[config.mk]
export PLATFORM = asap7
export DESIGN_NAME = datapath_ctrl
export DESIGN_NICKNAME = d
export VERILOG_FILES = /design/src/rtl/datapath_pkg.sv /design/src/rtl/datapath_ctrl.sv
export SDC_FILE = /design/constraint.sdc
export NUM_CORES = 1
export LEC_CHECK = 0
export CORE_ASPECT_RATIO = 1.5
export CORE_MARGIN = 1
export CORE_UTILIZATION = 40
export CORNER = BC
export CTS_CLUSTER_DIAMETER = 5
export DETAILED_ROUTE_END_ITERATION = 7
export DONT_BUFFER_PORTS = 1
export SYNTH_ARGS = -nofsm -noshare
export SYNTH_HDL_FRONTEND = slang
export SYNTH_SLANG_ARGS = --single-unit
export TNS_END_PERCENT = 100
[constraint.sdc]
# times in ps, capacitances in fF
create_clock -name clk -period 190 [get_ports clk]
set_clock_uncertainty 15 [all_clocks]
set_input_delay 9.5 -clock clk [delete_from_list [all_inputs] [get_ports clk]]
set_output_delay 9.5 -clock clk [all_outputs]
set_load 3 [all_outputs]
[src/rtl/datapath_pkg.sv]
// Shared types and constants for the datapath sequencer: controller states,
// instruction encodings, register-select and write-back source codes, and
// the bundle of control pins driven towards the datapath.
package datapath_pkg;

  // Controller states. All eight 3-bit codes are assigned.
  typedef enum logic [2:0] {
    WAIT   = 3'd0,
    DECODE = 3'd1,
    WR_IMM = 3'd2,
    GET_A  = 3'd3,
    GET_B  = 3'd4,
    EXEC   = 3'd5,
    CMP_S  = 3'd6,
    WR_REG = 3'd7
  } state_e;

  // Instruction class after decoding the latched {opcode, op}.
  typedef enum logic [2:0] {
    INS_UNDEF   = 3'd0,
    INS_MOV_IMM = 3'd1,
    INS_MOV_REG = 3'd2,
    INS_ADD     = 3'd3,
    INS_CMP     = 3'd4,
    INS_AND     = 3'd5,
    INS_MVN     = 3'd6
  } instr_e;

  // Opcode classes.
  localparam logic [2:0] OPC_MOV = 3'b110;
  localparam logic [2:0] OPC_ALU = 3'b101;

  // Sub-operations.
  localparam logic [1:0] OP_MOV_IMM = 2'b10;
  localparam logic [1:0] OP_MOV_REG = 2'b00;
  localparam logic [1:0] OP_ADD     = 2'b00;
  localparam logic [1:0] OP_CMP     = 2'b01;
  localparam logic [1:0] OP_AND     = 2'b10;
  localparam logic [1:0] OP_MVN     = 2'b11;

  // One-hot register-number selects.
  localparam logic [2:0] NSEL_NONE = 3'b000;
  localparam logic [2:0] NSEL_RN   = 3'b100;
  localparam logic [2:0] NSEL_RD   = 3'b010;
  localparam logic [2:0] NSEL_RM   = 3'b001;

  // Write-back sources.
  localparam logic [1:0] VSEL_C      = 2'b00;
  localparam logic [1:0] VSEL_SXIMM8 = 2'b10;

  // Control pins driven towards the datapath.
  typedef struct packed {
    logic       w;
    logic [2:0] nsel;
    logic [1:0] vsel;
    logic       loada;
    logic       loadb;
    logic       loadc;
    logic       loads;
    logic       asel;
    logic       bsel;
    logic       write;
  } ctrl_t;

  // Control value held while idle: only w asserted, nothing else active.
  function automatic ctrl_t ctrl_idle();
    ctrl_t c;
    c        = '0;
    c.w      = 1'b1;
    c.nsel   = NSEL_NONE;
    c.vsel   = VSEL_C;
    return c;
  endfunction

  // Map a raw {opcode, op} pair onto an instruction class.
  // MOV sub-ops other than immediate/register are treated as undefined.
  function automatic instr_e classify_instr(input logic [4:0] ir);
    instr_e cls;
    cls = INS_UNDEF;
    case (ir[4:2])
      OPC_MOV: begin
        case (ir[1:0])
          OP_MOV_IMM: cls = INS_MOV_IMM;
          OP_MOV_REG: cls = INS_MOV_REG;
          default:    cls = INS_UNDEF;
        endcase
      end
      OPC_ALU: begin
        case (ir[1:0])
          OP_ADD:  cls = INS_ADD;
          OP_CMP:  cls = INS_CMP;
          OP_AND:  cls = INS_AND;
          OP_MVN:  cls = INS_MVN;
          default: cls = INS_UNDEF;
        endcase
      end
      default: cls = INS_UNDEF;
    endcase
    return cls;
  endfunction

endpackage

[src/rtl/datapath_ctrl.sv]
// Multi-cycle Moore sequencer for the register-file/ALU datapath. One
// instruction is accepted in WAIT, its {opcode, op} is latched, and the
// controller walks through read, execute and write-back states.
// The control pins come straight from flops; those flops are loaded with the
// decode of the next state so each pin still changes on the same edge as the
// state it belongs to, and an asynchronous reset clears them at once.
module datapath_ctrl (
  input  logic       clk,
  input  logic       reset,
  input  logic       s,
  input  logic [2:0] opcode,
  input  logic [1:0] op,
  output logic       w,
  output logic [2:0] nsel,
  output logic [1:0] vsel,
  output logic       loada,
  output logic       loadb,
  output logic       loadc,
  output logic       loads,
  output logic       asel,
  output logic       bsel,
  output logic       write,
  output logic       muxccontrol
);
  import datapath_pkg::*;

  state_e     state_q, state_d;
  logic [4:0] instr_q, instr_d;
  ctrl_t      ctrl_q,  ctrl_d;
  instr_e     ins_q;
  instr_e     ins_d;

  assign ins_q = classify_instr(instr_q);
  assign ins_d = classify_instr(instr_d);

  // Next-state selection and instruction latching on WAIT->DECODE.
  always_comb begin
    state_d = state_q;
    instr_d = instr_q;
    case (state_q)
      WAIT: begin
        if (s) begin
          state_d = DECODE;
          instr_d = {opcode, op};
        end else begin
          state_d = WAIT;
        end
      end
      DECODE: begin
        case (ins_q)
          INS_MOV_IMM:                state_d = WR_IMM;
          INS_MOV_REG, INS_MVN:       state_d = GET_B;
          INS_ADD, INS_AND, INS_CMP:  state_d = GET_A;
          default:                    state_d = WAIT;
        endcase
      end
      GET_A: state_d = GET_B;
      GET_B: begin
        if (ins_q == INS_CMP) begin
          state_d = CMP_S;
        end else begin
          state_d = EXEC;
        end
      end
      EXEC:   state_d = WR_REG;
      CMP_S:  state_d = WAIT;
      WR_IMM: state_d = WAIT;
      WR_REG: state_d = WAIT;
      default: state_d = WAIT;
    endcase
  end

  // Control pin decode for the state being entered on the next edge.
  always_comb begin
    ctrl_d      = '0;
    ctrl_d.nsel = NSEL_NONE;
    ctrl_d.vsel = VSEL_C;
    case (state_d)
      WAIT: begin
        ctrl_d.w = 1'b1;
      end
      DECODE: begin
        ctrl_d.w = 1'b0;
      end
      WR_IMM: begin
        ctrl_d.nsel  = NSEL_RN;
        ctrl_d.vsel  = VSEL_SXIMM8;
        ctrl_d.write = 1'b1;
      end
      GET_A: begin
        ctrl_d.nsel  = NSEL_RN;
        ctrl_d.loada = 1'b1;
      end
      GET_B: begin
        ctrl_d.nsel  = NSEL_RM;
        ctrl_d.loadb = 1'b1;
      end
      EXEC: begin
        // MOV-register and MVN pass B through with A forced to zero.
        ctrl_d.loadc = 1'b1;
        ctrl_d.bsel  = 1'b0;
        if ((ins_d == INS_MOV_REG) || (ins_d == INS_MVN)) begin
          ctrl_d.asel = 1'b1;
        end else begin
          ctrl_d.asel = 1'b0;
        end
        // Status is only updated by the result-producing ALU ops.
        if ((ins_d == INS_ADD) || (ins_d == INS_AND) || (ins_d == INS_MVN)) begin
          ctrl_d.loads = 1'b1;
        end else begin
          ctrl_d.loads = 1'b0;
        end
      end
      CMP_S: begin
        ctrl_d.loads = 1'b1;
      end
      WR_REG: begin
        ctrl_d.nsel  = NSEL_RD;
        ctrl_d.vsel  = VSEL_C;
        ctrl_d.write = 1'b1;
      end
      default: begin
        ctrl_d = ctrl_idle();
      end
    endcase
  end

  // State, latched instruction and control-pin registers.
  always_ff @(posedge clk or posedge reset) begin
    if (reset) begin
      state_q <= WAIT;
      instr_q <= 5'b00000;
      ctrl_q  <= ctrl_idle();
    end else begin
      state_q <= state_d;
      instr_q <= instr_d;
      ctrl_q  <= ctrl_d;
    end
  end

  assign w           = ctrl_q.w;
  assign nsel        = ctrl_q.nsel;
  assign vsel        = ctrl_q.vsel;
  assign loada       = ctrl_q.loada;
  assign loadb       = ctrl_q.loadb;
  assign loadc       = ctrl_q.loadc;
  assign loads       = ctrl_q.loads;
  assign asel        = ctrl_q.asel;
  assign bsel        = ctrl_q.bsel;
  assign write       = ctrl_q.write;
  // A and B always load from the register-file read port.
  assign muxccontrol = 1'b0;

endmodule

==> impl_results.md, run 1 <==
- Status: completed
- Via count: 939
- Layout area overhead: 36.8%
- Compound-Gate Fraction of Synth Area: 9.86%
- Worst rel slew slack: 83.3%
- Initial core utilization: 41.0%
- Crit path time final: 186 ps
- Top post-synthesis cells by area: DFFASRHQNx1 (54%), INVx1 (8.0%), AO21x1 (6.3%)
- Tot Pwr: 0.625 mW
- Final period utilization: 98.1%
- Most frequent cells in the layout: BUFx2 (25), INVx1 (22), DFFASRHQNx1 (18), TIEHIx1 (18), BUFx3 (10)
- Worst Path Max Fanout: 4
- Final Non-Filler Cells: 193
- Reg2Reg Depth: 6
- Clock slew at reported path FFs: 22 ps
- Clock Sinks: 18
- Ys flop type: DFFASRHQNx1
- M3 global-route usage: 12.9%
- Area of the multi-input gates: 4.16 µm²
- Nets: 153
- Critical path arrival: 191 ps
- Commonest non-fill, non-tap cell in the layout: BUFx2
- GRT Total Usage: 5.52%
- Logic pwr share: 54.3%
- Worst setup EP type: flip-flop
- Switching power: 0.245 mW
- CTS root buf: BUFx2
- Core area: 30.6 µm²
- Placed cells: 167
- Max-cap violations: 0
- Crit Reg-Reg Endpoint: instr_q[3]
- Main combinational cell family by area after synthesis: simple AND/OR/NAND/NOR gates
- Post-synthesis sequential area ratio: 54.3%
- Detailed placement HPWL: 183 µm
- Avg Inst Size Synth: 0.134 µm²
- Worst skew pair latency: 33 ps
- Yosys top cell area share: 54.3%
- Fin Setup TNS: 0 ps
- Wire length per cell: 1.26 µm
- Count of cell types in the netlist: 21
- Die X: 6.58 µm
- H-Tree Depth: 1
- Switch share: 39.2%
- GR Util M2: 8.55%
- Die H: 8.86 µm
- Final setup viols: 0
- Worst Max-Slew Pin Slew: 53.4 ps
- R2r setup slk: 4 ps
- Share of cells above drive strength 1: 34.3%
- Die Area: 58.3 µm²
- LEAKAGE: 7.51 nW
- Hold slack: 1.96 ps
- IO Port Bufs: 0
- Synthesized area: 12.6 µm²
- Register area: 6.82 µm²
- Gr busiest metal: M3
- Routed Antenna Nets: 0
- Clock buffer depth: 2
- First-pass GRT wire length: 392 µm
- Clock network fraction of total power: 10.2%
- Mapped Cells: 94
- WL final: 243 µm
- Xor-xnor portion of the synthesized cell area: 0%
- Fin. max-slew vios: 0
- Area share of fa/ha/maj cells after synthesis: 0%
- TritonCTS clock tree: built
- Post-CTS resize count: 0
- GR Layer Usage M4: 1.98%
- #FFs+latches synth: 18
- Num CTS Buffers: 3
- Area leader, netlist: DFFASRHQNx1
- Fin util: 56.1%
- Hold Crit Class: input port to asynchronous set/reset pin
- I/O pins: 22
- # fillers: 170
- Simple-gate portion of the synthesized area: 23.2%
- Drt pass-1 iters: 4
- Detailed Route Iter0 Violations: 9
- P per Cell Area: 36300 nW/µm²
- DRC: 0
- RSZ-0062 raised after global routing: false
- Fmax achieved: 5370 MHz
- Std-Cell Rows: 25
- Vias in the first global route: 941
- Worst vdd ir: 8090 µV
- CP Launch Type: flip-flop
- Sequential power share: 35.6%
- Kind of critical path: flip-flop to flip-flop
- Ant diodes: 0
- YS warnings: 1
- Share of flip-flops with an asynchronous set or reset: 100%
- Worst Path Required: 195 ps
- Internal power: 0.380 mW
- Crit Reg-Reg Startpoint: state_q[2]
- Final hold vios: 0
- Total grt overflow: 0
- Vias per Instance: 4.87
- Largest net degree at the start of global routing: 18
- Routability-driven placement congestion ratio: 0.510
[critical path, cell delays in order, from the launching register on]
cell and delay [ps]:
DFFASRHQNx1 54, AND4x1 35, BUFx3 19, AND2x2 15, BUFx2 12, AO21x1 11
BUFx2 13
[cell type report]
type	instances	area share [%]
inverters	25	6.62
tie cells	21	5.34
multi-input cells	44	24.2
clock buffers	3	1.27
flip-flops and latches	18	39.7
well taps	50	8.48
repair buffers	32	14.4
[power groups by stage]
| stage | clock network, mW | logic, mW | registers, mW |
|---|---|---|---|
| after floorplan | 0 | 0.211 | 0.238 |
| after global placement | 0 | 0.288 | 0.228 |
| after detailed placement | 0 | 0.290 | 0.229 |
| after CTS | 0.0653 | 0.330 | 0.224 |
| after global routing | 0.0690 | 0.353 | 0.225 |
| final | 0.0637 | 0.339 | 0.222 |
[registers in the layout (all words and copies together) (netlist names)]
| signal | cells |
|---|---|
| loadc | 1 |
| state_q | 3 |
| loads | 1 |
| nsel | 3 |
| w | 1 |
| vsel | 1 |
| loada | 1 |
| write | 1 |
| instr_q | 5 |
| asel | 1 |
[per-stage QoR]
step | instance area, µm² | setup WS (ps)
after global placement | 15.3 | 7.46
after CTS | 17.1 | 3.12
after global routing | 17.2 | 1.14
after floorplan | 13.4 | 3.79
after detailed placement | 15.3 | 6.83
final | 17.2 | 3.70
[synthesized netlist by cell type (all sizes together), types with 2 or more instances]
cell       number
AO21            9
NAND2           6
OA211           2
AND3            4
OR3             2
NOR2            4
DFFASRHQN      18
INV            25
OR4             5
AND4            4
AND2            4
BUF             5
[worst max-delay path by stage]
stage / start / endpoint / slack (ps) / depth (start not counted)
after floorplan: state_q[1] / state_q[1] / 4 / 5
after global placement: state_q[2] / state_q[1] / 7 / 5
after detailed placement: state_q[2] / state_q[1] / 7 / 5
after CTS: state_q[0] / instr_q[2] / 3 / 6
after global routing: state_q[2] / instr_q[3] / 1 / 6
final: state_q[2] / instr_q[3] / 4 / 6
[routing by layer]
| metal | vias to the layer above | wire [µm] |
|---|---|---|
| M3 | 59 | 135 |
| M2 | 491 | 71 |
| M1 | 371 | - |
| M7 | - | 0 |
| M6 | 0 | 0 |
| M5 | 0 | 16 |
| M4 | 18 | 20 |
[repair_timing]
action | CTS | global route
hold buffers | 22 | 0
setup buffers | 0 | 1
endpoints found under the setup margin | 0 | 2
endpoints found under the hold margin | 25 | 0
[cell families after synthesis]
kind of cell,Yosys count
AND/OR/NAND/NOR,31
buffers and inverters,30
flip-flops,18
AO/OA/AOI/OAI,13
other,2
Power figures use the tool's default switching activity.
==> run 2: changes to the inputs <==
Clock period 190 ps to 170 ps, I/O delays scaled along.
==> run 2 against run 1 <==
Effect of this change: fmax rose by 7.7%; sequential cell count unchanged; highest routed layer unchanged; global-route usage down 0.25 points; the run now ends with setup timing unresolved; routed wire length is 0.82% lower; critical path depth fell by 1; power grew 17%; via count grew 1.6%; design area increased by 5.6%; sequential share of layout area decreased by 2.1 points; sequential power increased by 13%; utilization increased by 3.1 points.
==> impl_results.md, run 2 (synthesis gave the netlist of run 1 again) <==
- Initial core utilization: 41.0%
- Switching power: 0.278 mW
- Final Non-Filler Cells: 203
- Layout area overhead: 44.4%
- Worst setup EP type: flip-flop
- Ant diodes: 0
- Setup ws final: -2.98 ps
- DRC: 0
- CP Launch Type: flip-flop
- I/O pins: 22
- Die Area: 58.3 µm²
- Core area: 30.6 µm²
- Post-placement setup slack: -7.76 ps
- Routed wl M4: 17 µm
- CTS root buf: BUFx2
- Routability-driven placement congestion ratio: 0.502
- First-pass GRT wire length: 380 µm
- Worst skew pair latency: 32 ps
- TritonCTS clock tree: built
- Hold Crit Class: input port to flip-flop
- Delay-heaviest family, CP: simple AND/OR/NAND/NOR gates
- Final period utilization: 102%
- Worst vdd ir: 8940 µV
- Final hold vios: 0
- Worst Path Max Fanout: 3
- IO Port Bufs: 0
- Logic pwr share: 56.1%
- Crit path time final: 173 ps
- Critical path arrival: 179 ps
- H-Tree Depth: 1
- Wire length per cell: 1.19 µm
- Worst Max-Slew Pin Slew: 57.5 ps
- Switch share: 38.1%
- Nets: 163
- Failing checks: setup timing
- Drt pass-1 iters: 3
- Worst Path Required: 176 ps
- Critical Path Stages: 5
- GRT Total Usage: 5.27%
- Share of cells above drive strength 1: 41.8%
- Placed cells: 174
- Detailed placement HPWL: 184 µm
- Die H: 8.86 µm
- Routed Antenna Nets: 0
- Internal power: 0.451 mW
- M3 WL post-DR: 133 µm
- Clock Sinks: 18
- CP cell instances: NOR2x1 > OR4x1 > OR5x1 > OA21x2 > NAND2x1
- Status: finished with violations
- Max incr delay on CP: 47 ps
- R2r setup slk: -3 ps
- Max reg flops: 5
- Vias per Instance: 4.70
- Via count: 954
- Clock slew at reported path FFs: 21 ps
- Reg2Reg Depth: 5
- Most frequent cells in the layout: BUFx2 (25), BUFx3 (20), INVx1 (19)
- Max-cap violations: 0
- WL final: 241 µm
- Final setup viols: 4
- Vias in the first global route: 933
- P per Cell Area: 40200 nW/µm²
- Worst path slowest cell: DFFASRHQNx1
- LEAKAGE: 8.40 nW
- Largest net degree at the start of global routing: 19
- Detailed Route Iter0 Violations: 15
- Most flops, register: instr_q
- RSZ-0062 raised after global routing: true
- Std-Cell Rows: 25
- WHS Path Cells: 4
- WP buf/inv: 0
- M2 WL: 74 µm
- Commonest non-fill, non-tap cell in the layout: BUFx2
- Worst rel slew slack: 82.0%
- Kind of critical path: flip-flop to flip-flop
- Clock buffer depth: 2
- Die X: 6.58 µm
- Clock network fraction of total power: 9.5%
- Sequential power share: 34.3%
- # fillers: 181
- Fin. max-slew vios: 0
- Num CTS Buffers: 3
- Fmax achieved: 5780 MHz
- Total grt overflow: 0
==> run 2: cell count changes in the layout (fill, tap and decap cells not counted), sizes merged <==
cell and change:
BUF +10
==> run 2: worst paths after layout <==
path / end / startpoint
setup / recovery: state_q[1] / instr_q[0]
hold / removal: loads / s
setup reg to reg: state_q[1] / instr_q[0]
hold reg to reg: loadc / state_q[0]
max in group asynchronous: w / reset
min in group asynchronous: instr_q[0] / reset
==> run 2: stage by stage <==
stage	TNS, ps	cell area, µm²	total power, mW	hold WS (ps)	util (%)
floorplan	-64.1	13.4	0.502	-1.92	-
detailed placement	-38.4	15.9	0.618	-0.958	51.9
global placement	-25.2	15.9	0.615	-0.791	51.9
finish	-6.23	18.2	0.729	3.52	59.3
global route	-35.4	18.2	0.756	3.26	59.3
CTS	-13.7	17.7	0.714	0.102	57.9
==> run 2: repair_timing <==
action	4_1_cts	5_1_grt
pin swaps	9	4
endpoints found under the setup margin	8	9
hold buffers	20	2
setup buffers	1	3
resized for setup	4	2
endpoints found under the hold margin	25	2
==> run 2: cell type report <==
type	instances	area [µm²]	share of cell area (%)
Timing Repair Buffer	42	3.35	18.5
Clock buffer	3	0.219	1.20
Tap cell	50	1.46	8.03
Inverter	25	1.20	6.59
Tie cell	21	0.919	5.06
Multi-Input combinational cell	44	4.18	23.1
Sequential cell	18	6.82	37.6
==> run 2: tightest hold or removal path: stages <==
cell	delay, ps
BUFx2	11
AND4x2	15
AO32x1	19
AND4x2	12
==> run 2: power groups by stage <==
| stage | logic, mW | clock network, mW | registers, mW |
|---|---|---|---|
| finish | 0.409 | 0.0695 | 0.250 |
| global route | 0.426 | 0.0756 | 0.254 |
| CTS | 0.392 | 0.0713 | 0.251 |
| detailed placement | 0.362 | 0 | 0.256 |
| global placement | 0.361 | 0 | 0.254 |
| floorplan | 0.236 | 0 | 0.266 |
==> run 2: layer usage <==
layer	GRT usage, %	part of all wire, %
M2	7.88	31
M3	12.3	55
M4	1.98	7.1
M5	3.20	6.2
M6	0	0
M7	0	0
==> run 3: changes to the inputs <==
Settings changed: CTS_BUF_LIST set to BUFx8_ASAP7_75t_R.
==> run 3 against run 2 <==
Effect of this change: the flow still finishes with violations (setup timing); highest routed layer unchanged; cell count shrank 0.99%; largest power group unchanged; critical path depth stayed put; first-iteration DRC count fell by 67%; critical path type unchanged; power rose by 7.4%; worst setup slack better by 1.2 ps; count of clock-buffer cells in the layout did not move; design area is 0.80% higher.
==> impl_results.md, run 3 (synthesis gave the netlist of run 1 again) <==
- Area of the multi-input gates: 4.18 µm²
- Final hold vios: 0
- Sequential power share: 32.1%
- Drt pass-1 iters: 2
- Routability-driven placement congestion ratio: 0.502
- Final period utilization: 101%
- Max incr delay on CP: 48 ps
- Std-Cell Rows: 25
- Final setup viols: 2
- Core area: 30.6 µm²
- Wire length per cell: 1.21 µm
- Switch share: 35.7%
- P per Cell Area: 42800 nW/µm²
- Hold Crit Class: input port to flip-flop
- Share of cells above drive strength 1: 41.1%
- CTS root buf: BUFx8
- Clock slew at reported path FFs: 11 ps
- Routed Antenna Nets: 0
- Initial core utilization: 41.0%
- CP Launch Type: flip-flop
- Via count: 969
- Commonest non-fill, non-tap cell in the layout: BUFx2
- Switching power: 0.280 mW
- GRT Total Usage: 5.42%
- Failing checks: setup timing
- Nets: 161
- Clock network fraction of total power: 16.3%
- Register area: 6.82 µm²
- CP cell instances: INVx2 > OR4x1 > OR5x1 > OA21x2 > NAND2x1
- H-Tree Depth: 1
- Detailed placement HPWL: 184 µm
- Max-cap violations: 0
- Most flops, register: instr_q
- Kind of critical path: flip-flop to flip-flop
- # fillers: 186
- Fmax achieved: 5820 MHz
- Vias in the first global route: 957
- Fin util: 59.8%
- Max reg flops: 5
- DRC: 0
- First-pass GRT wire length: 387 µm
- Total grt overflow: 0
- Worst path slowest cell: DFFASRHQNx1
- Internal power: 0.503 mW
- IO Port Bufs: 0
- Layout area overhead: 45.6%
- Hold slack: 0.818 ps
- I/O pins: 22
- Status: finished with violations
- Die X: 6.58 µm
- Clock buffer depth: 2
- Num CTS Buffers: 3
- Logic pwr share: 51.6%
- Worst rel slew slack: 82.9%
- WL final: 244 µm
- Post-DP Area: 15.9 µm²
- Post-Layout Inst Area: 18.3 µm²
- Worst skew pair latency: 33 ps
- TritonCTS clock tree: built
- Fin. max-slew vios: 0
- Most frequent cells in the layout: BUFx2 (21), INVx1 (19), BUFx3 (19)
- Worst vdd ir: 9170 µV
- Largest net degree at the start of global routing: 18
- Die Area: 58.3 µm²
- Clock Sinks: 18
- Worst Path Max Fanout: 3
- Detailed Route Iter0 Violations: 5
- RSZ-0062 raised after global routing: true
- Vias per Instance: 4.82
- Worst Path Required: 175 ps
- Worst Max-Slew Pin Slew: 54.7 ps
- Ant diodes: 0
- Worst setup EP type: flip-flop
- Die H: 8.86 µm
- LEAKAGE: 8.62 nW
- Setup ws final: -1.76 ps
- Crit path time final: 172 ps
- Critical path arrival: 177 ps
[run 3: cell types whose count changed in the layout (fill, tap and decap cells not counted)]
| cell | delta |
|---|---|
| BUFx3 | -1 |
| BUFx2 | -4 |
| BUFx8 | +3 |
[run 3: per-layer routing]
layer  share of wire (%)  up-vias  wire length (µm)  global-route usage, %
M1                     -      387                 -                      -
M2                    29      525                71                   8.02
M3                    56       41               137                   12.4
M4                   7.8       16                19                   2.05
M5                   6.6        0                16                   3.70
M6                     0        0                 0                      0
M7                     0        -                 0                      0
[run 3: final cells by class]
| cell class | count | share of cell area (%) |
|---|---|---|
| Inverter | 25 | 6.53 |
| Tap cell | 50 | 7.97 |
| Clock buffer | 3 | 2.87 |
| Sequential cell | 18 | 37.3 |
| Tie cell | 21 | 5.02 |
| Timing Repair Buffer | 40 | 17.5 |
| Multi-Input combinational cell | 44 | 22.9 |
[run 3: power groups by stage]
stage / Sequential [mW] / Clock, mW / Combinational [mW]
CTS: 0.251 / 0.130 / 0.401
floorplan: 0.266 / 0 / 0.236
detailed placement: 0.256 / 0 / 0.362
finish: 0.251 / 0.128 / 0.404
global placement: 0.254 / 0 / 0.361
global route: 0.255 / 0.134 / 0.420
[run 3: path summary, 6_finish.rpt]
check                           start         end  slack, ps  depth (start not counted)
min reg2reg                state_q[0]  state_q[1]         39                          2
max                        state_q[2]  state_q[1]         -2                          5
min                         opcode[1]        asel        0.8                          5
max reg2reg                state_q[2]  state_q[1]         -2                          5
max in group asynchronous       reset  state_q[0]        105                          6
min in group asynchronous       reset           w          5                          6
[run 3: worst max-delay path, delay by kind of cell (launching register included)]
kind                   cells  cell delay (ps)
and+or+nand+nor            3               69
AOI/OAI and AO/OA          1               18
buffers and inverters      1                8
DFF                        1               48
[run 3: through the flow]
stage	cells	setup TNS, ps	power (mW)	worst slack, ps
2_1_floorplan	113	-64.1	0.502	-14.7
3_3_place_gp	174	-25.2	0.615	-6.12
3_5_place_dp	174	-38.4	0.618	-7.76
4_1_cts	200	-2.44	0.782	-1.62
5_1_grt	201	-17.2	0.808	-4.72
6_report	201	-2.39	0.783	-1.76
[run 3: timing repair]
action	4_1_cts	5_1_grt
endpoints found under the hold margin	25	0
cloned	0	0
pin swaps	8	0
setup endpoints to repair	8	7
hold buffers	21	0
gates resized for setup	4	2
setup buffers	2	1
